## src/rtl/alu_muldiv_unit_pkg.sv

```systemverilog
// Shared encodings for the iterative multiply/divide engine and the ALU decoder.
package alu_muldiv_unit_pkg;

    // Engine operation codes
    typedef enum logic [1:0] {
        OP_MUL  = 2'b00,
        OP_DIV  = 2'b01,
        OP_MOD  = 2'b10,
        OP_RSVD = 2'b11
    } muldiv_op_e;

    // Engine control states
    typedef enum logic [1:0] {
        ST_IDLE = 2'b00,
        ST_RUN  = 2'b01,
        ST_DONE = 2'b10
    } muldiv_state_e;

    // ALU selector codes that are routed to this engine
    localparam logic [3:0] ALU_SEL_MUL = 4'b1100;
    localparam logic [3:0] ALU_SEL_DIV = 4'b1101;
    localparam logic [3:0] ALU_SEL_MOD = 4'b1110;

    // True for the ops that use the divider datapath
    function automatic logic is_div_op(input muldiv_op_e op);
        return (op == OP_DIV) || (op == OP_MOD);
    endfunction

endpackage

```

## src/rtl/alu_muldiv_unit_if.sv

```systemverilog
// Request/response bundle between the ALU control side and the mul/div engine.
interface alu_muldiv_unit_if #(
    parameter int WIDTH = 32
);
    logic             start;
    logic [1:0]       op;
    logic [WIDTH-1:0] dataA;
    logic [WIDTH-1:0] dataB2;
    logic             busy;
    logic             done;
    logic [WIDTH-1:0] result;
    logic             div_by_zero;
    logic             zero;
    logic             negative;

    modport master (
        output start, op, dataA, dataB2,
        input  busy, done, result, div_by_zero, zero, negative
    );

    modport slave (
        input  start, op, dataA, dataB2,
        output busy, done, result, div_by_zero, zero, negative
    );
endinterface

```

## src/rtl/alu_muldiv_unit_step.sv

```systemverilog
// One combinational iteration: shift-add for multiply, restoring trial subtract for divide.
module alu_muldiv_unit_step #(
    parameter int WIDTH = 32
) (
    input  logic [WIDTH-1:0]   mcand_i,
    input  logic [2*WIDTH-1:0] acc_i,
    input  logic [WIDTH-1:0]   divisor_i,
    input  logic [WIDTH-1:0]   rem_i,
    input  logic [WIDTH-1:0]   quo_i,
    output logic [2*WIDTH-1:0] acc_o,
    output logic [WIDTH-1:0]   rem_o,
    output logic [WIDTH-1:0]   quo_o
);
    // Multiply: low half of acc holds the remaining multiplier bits, LSB consumed first.
    logic [WIDTH:0] mul_sum;
    logic [WIDTH:0] mul_hi;

    assign mul_sum = {1'b0, acc_i[2*WIDTH-1:WIDTH]} + {1'b0, mcand_i};
    assign mul_hi  = acc_i[0] ? mul_sum : {1'b0, acc_i[2*WIDTH-1:WIDTH]};
    assign acc_o   = {mul_hi, acc_i[WIDTH-1:1]};

    // Divide: partial remainder is WIDTH+1 bits since it can reach 2*divisor-1.
    // The remainder is always below the divisor, so bit WIDTH of the trial
    // difference is a reliable borrow (sign) indicator.
    logic [WIDTH:0] part_rem;
    logic [WIDTH:0] trial;
    logic           fits;

    assign part_rem = {rem_i, quo_i[WIDTH-1]};
    assign trial    = part_rem - {1'b0, divisor_i};
    assign fits     = ~trial[WIDTH];
    assign rem_o    = fits ? trial[WIDTH-1:0] : part_rem[WIDTH-1:0];
    assign quo_o    = {quo_i[WIDTH-2:0], fits};

endmodule

```

## src/rtl/alu_muldiv_unit.sv

```systemverilog
// Iterative unsigned MUL/DIV/MOD engine: one op in flight, WIDTH iterations per op.
module alu_muldiv_unit
    import alu_muldiv_unit_pkg::*;
#(
    parameter int WIDTH = 32
) (
    input  logic              clock,
    input  logic              reset_n,
    alu_muldiv_unit_if.slave  bus
);
    localparam int CNT_W = (WIDTH > 2) ? $clog2(WIDTH) : 1;

    muldiv_state_e      state_q;
    muldiv_op_e         op_q;
    logic [CNT_W-1:0]   cnt_q;
    logic [WIDTH-1:0]   a_q;
    logic [WIDTH-1:0]   b_q;
    logic [2*WIDTH-1:0] acc_q;
    logic [WIDTH-1:0]   rem_q;
    logic [WIDTH-1:0]   quo_q;
    logic [WIDTH-1:0]   result_q;
    logic               busy_q;
    logic               done_q;
    logic               dbz_q;

    logic [2*WIDTH-1:0] acc_d;
    logic [WIDTH-1:0]   rem_d;
    logic [WIDTH-1:0]   quo_d;

    muldiv_op_e         op_in;
    logic               short_dbz;
    logic               short_op;
    logic [WIDTH-1:0]   short_res;
    logic [WIDTH-1:0]   final_res;

    assign op_in = muldiv_op_e'(bus.op);

    alu_muldiv_unit_step #(
        .WIDTH (WIDTH)
    ) u_step (
        .mcand_i   (a_q),
        .acc_i     (acc_q),
        .divisor_i (b_q),
        .rem_i     (rem_q),
        .quo_i     (quo_q),
        .acc_o     (acc_d),
        .rem_o     (rem_d),
        .quo_o     (quo_d)
    );

    // Ops that finish without iterating: divide by zero and the reserved code.
    always_comb begin
        short_dbz = is_div_op(op_in) && (bus.dataB2 == '0);
        short_op  = short_dbz || (op_in == OP_RSVD);
        short_res = '0;
        if (short_dbz && (op_in == OP_DIV)) begin
            short_res = '1;
        end else if (short_dbz && (op_in == OP_MOD)) begin
            short_res = bus.dataA;
        end
    end

    // Result taken from the last iteration's outputs, committed on the edge into DONE.
    always_comb begin
        case (op_q)
            OP_MUL:  final_res = acc_d[WIDTH-1:0];
            OP_DIV:  final_res = quo_d;
            default: final_res = rem_d;
        endcase
    end

    // Control FSM, iteration counter, operand and datapath registers.
    always_ff @(posedge clock or negedge reset_n) begin
        if (!reset_n) begin
            state_q  <= ST_IDLE;
            op_q     <= OP_MUL;
            cnt_q    <= '0;
            a_q      <= '0;
            b_q      <= '0;
            acc_q    <= '0;
            rem_q    <= '0;
            quo_q    <= '0;
            result_q <= '0;
            busy_q   <= 1'b0;
            done_q   <= 1'b0;
            dbz_q    <= 1'b0;
        end else begin
            case (state_q)
                ST_IDLE: begin
                    done_q <= 1'b0;
                    if (bus.start) begin
                        op_q   <= op_in;
                        a_q    <= bus.dataA;
                        b_q    <= bus.dataB2;
                        cnt_q  <= CNT_W'(WIDTH - 1);
                        acc_q  <= {{WIDTH{1'b0}}, bus.dataB2};
                        rem_q  <= '0;
                        quo_q  <= bus.dataA;
                        busy_q <= 1'b1;
                        if (short_op) begin
                            state_q  <= ST_DONE;
                            done_q   <= 1'b1;
                            result_q <= short_res;
                            dbz_q    <= short_dbz;
                        end else begin
                            state_q <= ST_RUN;
                            dbz_q   <= 1'b0;
                        end
                    end
                end
                ST_RUN: begin
                    acc_q <= acc_d;
                    rem_q <= rem_d;
                    quo_q <= quo_d;
                    cnt_q <= cnt_q - CNT_W'(1);
                    if (cnt_q == '0) begin
                        state_q  <= ST_DONE;
                        done_q   <= 1'b1;
                        result_q <= final_res;
                    end
                end
                ST_DONE: begin
                    done_q  <= 1'b0;
                    busy_q  <= 1'b0;
                    state_q <= ST_IDLE;
                end
                default: begin
                    state_q <= ST_IDLE;
                    busy_q  <= 1'b0;
                    done_q  <= 1'b0;
                end
            endcase
        end
    end

    assign bus.busy        = busy_q;
    assign bus.done        = done_q;
    assign bus.result      = result_q;
    assign bus.div_by_zero = dbz_q;
    assign bus.zero        = (result_q == '0);
    assign bus.negative    = result_q[WIDTH-1];

endmodule

```

## src/flat_wrapper.sv

```systemverilog
// flat-port wrapper written by rule: the top's interface ports become plain ports
module alu_muldiv_unit_flat import alu_muldiv_unit_pkg::*;
#(
    parameter int WIDTH = 32
)
  (clock, reset_n, bus_start, bus_op, bus_dataA, bus_dataB2, bus_busy, bus_done, bus_result, bus_div_by_zero, bus_zero, bus_negative);
  alu_muldiv_unit_if #(.WIDTH(WIDTH)) bus_i ();
  input  logic clock;
  input  logic reset_n;
  input wire logic [$bits(bus_i.start)-1:0] bus_start;
  input wire logic [$bits(bus_i.op)-1:0] bus_op;
  input wire logic [$bits(bus_i.dataA)-1:0] bus_dataA;
  input wire logic [$bits(bus_i.dataB2)-1:0] bus_dataB2;
  output wire logic [$bits(bus_i.busy)-1:0] bus_busy;
  output wire logic [$bits(bus_i.done)-1:0] bus_done;
  output wire logic [$bits(bus_i.result)-1:0] bus_result;
  output wire logic [$bits(bus_i.div_by_zero)-1:0] bus_div_by_zero;
  output wire logic [$bits(bus_i.zero)-1:0] bus_zero;
  output wire logic [$bits(bus_i.negative)-1:0] bus_negative;
  assign bus_i.start = bus_start;
  assign bus_i.op = bus_op;
  assign bus_i.dataA = bus_dataA;
  assign bus_i.dataB2 = bus_dataB2;
  assign bus_busy = bus_i.busy;
  assign bus_done = bus_i.done;
  assign bus_result = bus_i.result;
  assign bus_div_by_zero = bus_i.div_by_zero;
  assign bus_zero = bus_i.zero;
  assign bus_negative = bus_i.negative;
  alu_muldiv_unit #(.WIDTH(WIDTH)) u_core (.clock(clock), .reset_n(reset_n), .bus(bus_i));
endmodule
```

## config.mk

```make
export PLATFORM = ihp-sg13g2
export DESIGN_NAME = alu_muldiv_unit_flat
export DESIGN_NICKNAME = d
export VERILOG_FILES = /design/src/rtl/alu_muldiv_unit_pkg.sv /design/src/rtl/alu_muldiv_unit_if.sv /design/src/rtl/alu_muldiv_unit_step.sv /design/src/rtl/alu_muldiv_unit.sv /design/src/flat_wrapper.sv
export SDC_FILE = /design/constraint.sdc
export NUM_CORES = 1
export LEC_CHECK = 0
export ABC_CLOCK_PERIOD_IN_PS = 6020
export BUFFER_PORTS_ARGS = -buffer_cell sg13g2_buf_4
export CAP_MARGIN = 30
export CORE_MARGIN = 20
export CORE_UTILIZATION = 60
export CTS_CLUSTER_SIZE = 5
export DETAILED_ROUTE_END_ITERATION = 16
export PLACE_DENSITY_LB_ADDON = 0.15
export SLEW_MARGIN = 10
export SYNTH_ARGS = -nofsm -noshare
export SYNTH_HDL_FRONTEND = slang
export SYNTH_SLANG_ARGS = --single-unit
```

## constraint.sdc

```tcl
create_clock -name clock -period 6.02 [get_ports clock]
set_input_delay 0.301 -clock clock [delete_from_list [all_inputs] [get_ports clock]]
set_output_delay 0.301 -clock clock [all_outputs]
set_load 0.03 [all_outputs]
```

After elaboration in Yosys (flattened, before gate mapping)
Index checks and enable logic that the tools add are counted.
{ "classes": {"n_addsub": 3, "eq_ne": 8, "mux": 28, "n_bitwise": 2, "n_reduce_logical": 16} }
{ "ops": {"columns": ["cell", "count"], "rows": [
  ["2-to-1 mux 32 bit", 8],
  ["one-hot mux 32 bit (2 select lines)", 4],
  ["one-hot mux 64 bit (2 select lines)", 1],
  ["zero test 32 bit", 2],
  ["2-to-1 mux 64 bit", 1],
  ["adder 32 x 32 -> 33 bit", 1],
  ["2-to-1 mux 33 bit", 1],
  ["subtractor 33 x 32 -> 33 bit", 1],
  ["one-hot mux 5 bit (2 select lines)", 1],
  ["AND reduction 2 bit", 4],
  ["== test 2 x 1 -> 1 bit, second input constant", 3],
  ["2-to-1 mux 2 bit", 3],
  ["zero test 5 bit", 1],
  ["2-to-1 mux 1 bit", 5],
  ["2-to-1 mux 5 bit", 1],
  ["subtractor 5 x 1 -> 5 bit, second input constant", 1],
  ["== test 2 bit, second input constant", 2],
  ["zero test 2 bit", 2],
  ["inequality test 2 x 1 -> 1 bit, second input constant", 2],
  ["one-hot mux 1 bit (2 select lines)", 2],
  ["one-hot mux 2 bit (2 select lines)", 1],
  ["AND reduction 4 bit", 1],
  ["logical AND 1 bit", 3],
  ["logical OR 1 bit", 2],
  ["3 further kinds", 4]
]} }
{ "word_totals": {"reg_bits": 236, "input_bits": 69, "output_inout_bits": 37, "wordCells": 69} }

Depth between registers and ports, before layout
Gate-level depths: netlist of the first run.
{ "depth": {"ltp_word": 9, "ltp_mapped": 23, "depth_no_buf": 15} }

Hierarchy
From an unflattened synthesis of the first run, not the netlist that was laid out.
{ "unflattened": {"cells_unflattened": 1749, "area_unflattened_um2": 27269.5} }
{ "by_module_without_submodules": {"columns": ["mod", "instances", "cells_each", "area_each_um2", "seq_area_each_um2"], "rows": [
  ["alu_muldiv_unit", 1, 1069, 20434.9, 11561.4],
  ["alu_muldiv_unit_step", 1, 680, 6834.6, 0.0]
]} }

Worst setup path before layout of the first run
Ideal clock, no wire load.
{ "synth_path": {"kind": "flip-flop to flip-flop", "from": "register u_core.quo_q[31]", "to": "register u_core.result_q[11] (netlist: u_core.bus.result[11])", "setup_time_ps": 125, "arrival_ps": 2559, "path_slack_ps": 3337, "stages_incl_launch_ff": 24, "path_buffers": 8, "period_less_slack_ps": 2683, "cell_sequence": "dfrbpq_1 buf_16 nor2b_2 buf_8 a221oi_1 a221oi_1 buf_4 o21ai_1 a21oi_2 o21ai_1 buf_4 a21o_2 nand3_1 buf_4 a22oi_1 o21ai_1 buf_4 nand4_1 nand4_1 buf_8 buf_16 mux2_2 mux2_1 nor3_2"} }
{ "synth_between": {"elab_chain_len": 5} }
{ "synth_lines": {"columns": ["item", "line", "rtl"], "rows": [
  ["from (decl)", "alu_muldiv_unit.sv:20", "logic [WIDTH-1:0] quo_q;"],
  ["from (signal assigned)", "alu_muldiv_unit.sv:98", "quo_q <= bus.dataA;"],
  ["from (signal assigned)", "alu_muldiv_unit.sv:114", "quo_q <= quo_d;"],
  ["subtractor 33 x 32 -> 33 bit", "alu_muldiv_unit_step.sv:30", "assign trial = part_rem - {1'b0, divisor_i};"],
  ["2-to-1 mux 32 bit", "alu_muldiv_unit_step.sv:32", "assign rem_o = fits ? trial[WIDTH-1:0] : part_rem[WIDTH-1:0];"],
  ["one-hot mux 32 bit (2 select lines)", "alu_muldiv_unit.sv:65", "case (op_q)"],
  ["2-to-1 mux 32 bit", "alu_muldiv_unit.sv:116", "if (cnt_q == '0) begin"],
  ["one-hot mux 32 bit (2 select lines)", "alu_muldiv_unit.sv:88", "case (state_q)"],
  ["to (signal assigned)", "alu_muldiv_unit.sv:103", "result_q <= short_res;"],
  ["to (signal assigned)", "alu_muldiv_unit.sv:119", "result_q <= final_res;"],
  ["to (decl)", "alu_muldiv_unit.sv:21", "logic [WIDTH-1:0] result_q;"]
]} }
No other way between the ends. The select of a mux whose other input is x is not followed.
A chain may end at the register's enable or synchronous reset.

Worst setup path after layout of the first run
Same ends and word-level chain as after synthesis.

==> flow_summary_export.csv, run 1 <==
group,metric,value,unit
run_status,status,"finished clean",
sta,drv_fanout,0,
sta,rsz0062_at_grt,"false",
die,io_pins,106,
sta,fin_crit,4148,ps
layout,nNetsFinal,2069,
yosys,ys_seq_elements,236,
yosys,synth_cell_types,40,
grt,grt_max_degree,9,
setup_path,crit_arrival,4330,ps
yosys,yosys.area.top_type,"dfrbpq_1",
pwr,total_power,0.009570,W
setup_path,crit_fanout,8,
setup_path,crit_path_start_kind,"register",
clock_network,h-tree-depth,3,
yosys,yosysMostFrequentCell,"dfrbpq_1",
die,die_w,259.5,um
pwr,seqPwrFrac,39.4,%
placement,placed_area,29270,um^2
clock_network,clk_latency,320,ps
pwr,p_sw_share,33.90,%
sta,finalMaxSlewViolations,0,
yosys,synth_top_area_share,39.99,%
sta,tightest_slew,662.6,ps
pwr,power_frac_comb,41.5,%
sta,max_freq,241.1,MHz
yosys,synth_nets,1966,
detailed_routing,drc,0,
detailed_routing,routedWlPerCell,31.53,um
sta,finalSetupViolations,0,
detailed_routing,ant_nets,0,
yosys,synth_seq_area_share,39.99,%
grt,grt_remaining_overflow,0,
yosys,syn_area,28920,um^2
placement,port-buffer-count,105,
yosys,ys.flop_type,"dfrbpq_1",
clock_network,clk_path_buf_depth,3,
layout,final_area,31690,um^2
clock_network,cts_resized,0,
grt,grt_pass1_vias,13920,
yosys,synth_common_cells,"dfrbpq_1 (236), a22oi_1 (195), o21ai_1 (176)",
grt,antenna_found_initial,0,
setup_path,worstSetupEndpointType,"register",
die,dieHeight,259.5,um
clock_network,cts_hold_buf,0,
die,die_area,67360,um^2
min_path,hp-class,"in2reg",
die,tap_cells,0,
placement,hpwl,49090,um
pwr,p_per_area,302.0,nW/um^2
yosys,syn_area_per_cell,15.24,um^2
min_path,min_from,"bus_dataA[26]",
die,initial_core_util,61.18,%
detailed_routing,routed_wl,63060,um
yosys,netlist_instances,1897,
job,max-cap-violations,0,
layout,drive_above_1_share,11.60,%
setup_path,reg2reg_from,"u_core.quo_q[31]",
clock_network,postCtsSetupBuffers,0,
yosys,synth_area_leaders,"dfrbpq_1 (40%), a22oi_1 (7.3%), mux2_1 (6.2%), o21ai_1 (5.5%), xnor2_1 (4.5%)",
clock_network,clk_pin_slew,20,ps
placement,place_congestion,0.5483,
clock_network,clockRootBuffer,"buf_8",
die,rows,57,
layout,antennaDiodeCount,0,
sta,post-route-period-util,68.90,%
clock_network,clock-sinks,236,
layout,area_growth,9.582,%
grt,grt_pass1_wl,97270,um
sta,setup_tns,0,ps
clock_network,cts_buffers,57,
clock_network,cts_tree,"built",
yosys,yosys_warnings,1,
sta,hold_viol,0,
detailed_routing,vias_per_cell,7.069,
pwr,internal_power,0.006324,W
detailed_routing,drt-pass1-iter-count,6,
detailed_routing,vias,14140,
setup_path,critPathKind,"reg2reg",
pwr,switchingPower,0.003245,W
die,core_area,47260,um^2
detailed_routing,dr.first_iter.drc_count,901,
sta,skew,10.43,ps
pwr,ir_drop,5155,uV
grt,grtUsageTotal,12.01,%
sta,holdWs,155.6,ps
setup_path,cp.required,6200,ps
setup_path,startpoint,"u_core.quo_q[31]",
sta,max-slew-margin-rel,73.57,%
pwr,clkPwrFrac,19.2,%
pwr,power_leakage,1186,nW
-- routing by layer --
layer	vias to the layer above	part of all wire, %	track usage, %	routed length, um
Metal4	8	5.7	0.7914	3567
Metal5	-	0.044	0	28
Metal1	6966	-	-	-
Metal2	6662	50	29.86	31730
Metal3	501	44	18.65	27730
-- per-stage QoR --
stage / setup slack (ps) / instances / util, %
floorplan: 3337 / 1897 / -
global placement: 2205 / 1941 / 61.93
detailed placement: 1959 / 1941 / 61.93
CTS: 1930 / 2000 / 67.04
global route: 1583 / 2000 / 67.04
finish: 1872 / 2000 / 67.04
-- cell usage in the layout, fill, tap and decap left out, types with 10 or more instances in the layout --
cell type and count:
nor2_1 167, a221oi_1 15, and3_1 14, buf_16 48, mux2_2 26, dfrbpq_1 236
a22oi_1 195, nand4_1 20, nor4_2 12, nor4_1 29, nor3_2 18, and4_1 12
buf_1 174, xor2_1 24, buf_8 10, and2_1 34, nand3_1 31, o21ai_1 176
buf_4 105, a21o_1 15, xnor2_1 89, mux2_1 99, a21oi_1 54, nand2b_1 34
or2_1 15, nor3_1 39, nor2b_1 43, nand2_1 163, inv_1 76
-- state kept, by name, summed over array words and instances (netlist names) --
register / count
u_core.bus.done: 1
u_core.bus.busy: 1
u_core.quo_q: 32
u_core.rem_q: 32
u_core.b_q: 32
u_core.acc_q: 64
u_core.a_q: 32
u_core.state_q: 2
u_core.bus.result: 32
u_core.cnt_q: 5
u_core.bus.div_by_zero: 1
u_core.op_q: 2
-- cell families after synthesis --
| family | count (synthesis) | synth area share, % |
|---|---|---|
| AND/OR/NAND/NOR | 648 | 20.20 |
| AO/OA/AOI/OAI | 458 | 16.10 |
| buffers and inverters | 317 | 10.02 |
| flip-flops | 236 | 39.99 |
| multiplexers | 125 | 8.009 |
| XOR/XNOR | 113 | 5.674 |
-- worst paths after layout --
| kind | to | slack [ps] | depth (start not counted) |
|---|---|---|---|
| setup / recovery | u_core.bus.result[11] | 1870 | 17 |
| hold / removal | u_core.a_q[26] | 160 | 3 |
| setup reg to reg | u_core.bus.result[11] | 1870 | 17 |
| hold reg to reg | u_core.rem_q[27] | 280 | 2 |
| max in group asynchronous | u_core.a_q[30] | 4320 | 7 |
| min in group asynchronous | u_core.bus.result[9] | 180 | 1 |
-- worst max-delay path, stage by stage, from the launching register on --
cell and delay, ps:
dfrbpq_1 250, nor2b_2 140, a221oi_1 190, a221oi_1 210, o21ai_1 260, a21oi_2 130
o21ai_1 250, a21o_2 220, nand3_1 210, nand3_1 130, nand4_1 260, nand4_1 120
nand4_1 570, buf_1 310, buf_1 270, mux2_2 210, mux2_1 180, nor3_2 90
-- final cells by class --
class / instances / area (um^2)
sequential: 236 / 11560
fill: 2327 / 15580
timing repair buffer: 279 / 2787
inverter: 82 / 462.7
multi-input combinational: 1344 / 14460
clock inverter: 1 / 5.443
clock buffer: 58 / 2413
-- power by group through the flow --
| stage | sequential [W] | clock, W | combinational (W) |
|---|---|---|---|
| 4_1_cts | 0.00376 | 0.00184 | 0.00394 |
| 5_1_grt | 0.00384 | 0.00190 | 0.00434 |
| 2_1_floorplan | 0.00349 | 0 | 0.00356 |
| 6_report | 0.00377 | 0.00183 | 0.00397 |
| 3_5_place_dp | 0.00377 | 0 | 0.00392 |
| 3_3_place_gp | 0.00375 | 0 | 0.00380 |
Power figures use the tool's default switching activity.
==> inputs of run 2 (changes only) <==
ABC_CLOCK_PERIOD_IN_PS = 3600   (was 6020)
CORE_UTILIZATION = 56   (was 60)
clock period = 3.6 ns   (was 6.02 ns; I/O delays follow)
==> run 2 against run 1 <==
  * Critical path type unchanged
  * Cell area grew 0.17%
  * Sequential share of layout area down 0.063 points
  * Worst hold slack lost 120 ps
  * Worst setup slack lost 1400 ps
  * Highest routed layer unchanged
==> flow_summary_export.csv, run 2 (same netlist as run 1, synthesis figures left out) <==
group,metric,value,unit
run_status,status,"finished clean",
sta,fin_crit,3158,ps
pwr,clkPwrFrac,19.1,%
setup_path,reg2reg_from,"u_core.b_q[0]",
sta,tightest_slew,578.7,ps
sta,setup_tns,0,ps
setup_path,rr_endpoint,"u_core.bus.result[4]",
setup_path,cpMaxStageDelayCell,"mux2_2",
pwr,p_per_area,504.1,nW/um^2
clock_network,cts_buffers,57,
clock_network,clockRootBuffer,"buf_8",
detailed_routing,drt-pass1-iter-count,5,
sta,max-slew-margin-rel,76.92,%
setup_path,critPathKind,"reg2reg",
layout,layout_common_cells,"dfrbpq_1 (236), a22oi_1 (195), buf_1 (177)",
sta,finalSetupViolations,0,
setup_path,r2r_slack,440,ps
grt,grtUsageTotal,11.36,%
sta,drv_fanout,0,
placement,port-buffer-count,105,
detailed_routing,vias,13990,
layout,area_growth,9.770,%
setup_path,critPathMaxStageDelay,260,ps
grt,antenna_found_initial,0,
clock_network,clk_pin_slew,20,ps
clock_network,cts_resized,0,
sta,post-route-period-util,87.72,%
min_path,holdPathEnd,"u_core.a_q[26]",
clock_network,h-tree-depth,3,
clock_network,clock-sinks,236,
min_path,hold_depth,3,
setup_path,path_buf_inv,3,
min_path,min_from,"bus_dataA[26]",
setup_path,crit_path_start_kind,"register",
clock_network,clk_path_buf_depth,3,
die,tap_cells,0,
sta,setup_ws,442.0,ps
sta,max_freq,316.7,MHz
pwr,power_frac_comb,41.4,%
setup_path,crit_fanout,8,
layout,regMostFlops,"u_core.acc_q",
setup_path,cp_cell_sequence,"nor2b_2 > a221oi_1 > a221oi_1 > buf_1 > a21oi_1 > a21oi_2 > o21ai_1 > a21o_2 > nand3_1 > a22oi_1 > o21ai_1 > nand4_1 > nand4_1 > buf_4 > buf_1 > mux2_2 > and4_1 > nor4_1",
detailed_routing,dr.first_iter.drc_count,938,
pwr,power_leakage,1393,nW
die,die_area,71410,um^2
layout,largest_reg_flops,64,
die,core_area,50630,um^2
grt,grt_max_degree,9,
setup_path,cp.required,3760,ps
clock_network,cts_hold_buf,0,
sta,hold_viol,0,
pwr,total_power,0.01600,W
grt,grt_pass1_wl,97510,um
min_path,hp-class,"in2reg",
sta,rsz0062_at_grt,"false",
sta,finalMaxSlewViolations,0,
setup_path,r2r_cells,18,
die,io_pins,106,
pwr,internal_power,0.01060,W
detailed_routing,vias_per_cell,6.974,
layout,layout_commonest_cell,"dfrbpq_1",
setup_path,worstSetupEndpointType,"register",
pwr,switchingPower,0.005403,W
layout,antennaDiodeCount,0,
clock_network,clk_latency,320,ps
setup_path,cp.depth,18,
detailed_routing,routedWlPerCell,31.57,um
clock_network,postCtsSetupBuffers,0,
placement,place_ws,272.0,ps
pwr,ir_drop,25590,uV
grt,grt_pass1_vias,13880,
placement,place_congestion,0.5480,
die,dieHeight,267.2,um
clock_network,cts_tree,"built",
setup_path,critPathTopFamily,"compound AO/OA/AOI/OAI gates",
setup_path,crit_arrival,3320,ps
grt,grt_remaining_overflow,0,
detailed_routing,ant_nets,0,
sta,skew,9.833,ps
detailed_routing,routed_wl,63330,um
pwr,p_sw_share,33.77,%
pwr,seqPwrFrac,39.5,%
layout,drive_above_1_share,11.71,%
layout,nNetsFinal,2075,
die,initial_core_util,57.11,%
die,die_w,267.2,um
placement,hpwl,49540,um
die,rows,59,
job,max-cap-violations,0,
detailed_routing,drc,0,
[run 2: cell count changes in the layout (fill, tap and decap cells not counted), sizes merged]
| cell | delta |
|---|---|
| buf | +6 |
[run 2: metal layers]
| metal | global-route usage, % | vias to the layer above | wire length [um] |
|---|---|---|---|
| Metal1 | - | 6967 | - |
| Metal2 | 28.89 | 6550 | 32410 |
| Metal3 | 17.64 | 470 | 27850 |
| Metal4 | 0.1021 | 2 | 3061 |
| Metal5 | 0 | - | 1 |
[run 2: tightest hold or removal path, delay by kind of cell]
kind                   cells  cell delay [ps]
buffers and inverters      1               60
and+or+nand+nor            1               40
AOI/OAI and AO/OA          1               40
[run 2: power groups by stage]
stage / clock network [W] / logic [W] / registers [W]
finish: 0.00306 / 0.00662 / 0.00632
global route: 0.00316 / 0.00725 / 0.00644
CTS: 0.00306 / 0.00656 / 0.00631
detailed placement: 0 / 0.00652 / 0.00632
global placement: 0 / 0.00635 / 0.00630
floorplan: 0 / 0.00595 / 0.00584
[run 2: worst max-delay path by stage]
| stage | startpoint | endpoint | slack, ps |
|---|---|---|---|
| after floorplan | u_core.quo_q[31] | u_core.bus.result[11] | 920 |
| after global placement | u_core.quo_q[31] | u_core.bus.result[17] | 380 |
| after detailed placement | u_core.quo_q[31] | u_core.bus.result[17] | 270 |
| after CTS | u_core.quo_q[31] | u_core.bus.result[17] | 260 |
| after global routing | u_core.b_q[0] | u_core.bus.result[4] | 180 |
| final | u_core.b_q[0] | u_core.bus.result[4] | 440 |
[run 2: cell type report]
| cell class | count | area [um^2] |
|---|---|---|
| inverter | 82 | 462.7 |
| sequential | 236 | 11560 |
| clock inverter | 1 | 5.443 |
| timing repair buffer | 285 | 2841 |
| multi-input combinational | 1344 | 14460 |
| clock buffer | 58 | 2413 |
| fill | 2567 | 18890 |
[run 2: stage by stage]
stage / utilization [%] / hold WS, ps / instances / area [um^2]
finish: 62.69 / 39.07 / 2006 / 31740
floorplan: - / 262.4 / 1897 / 28920
global placement: 57.88 / 279.5 / 1946 / 29310
global route: 62.69 / 8.930 / 2006 / 31740
detailed placement: 57.88 / 300.8 / 1946 / 29310
CTS: 62.66 / 3.048 / 2005 / 31730
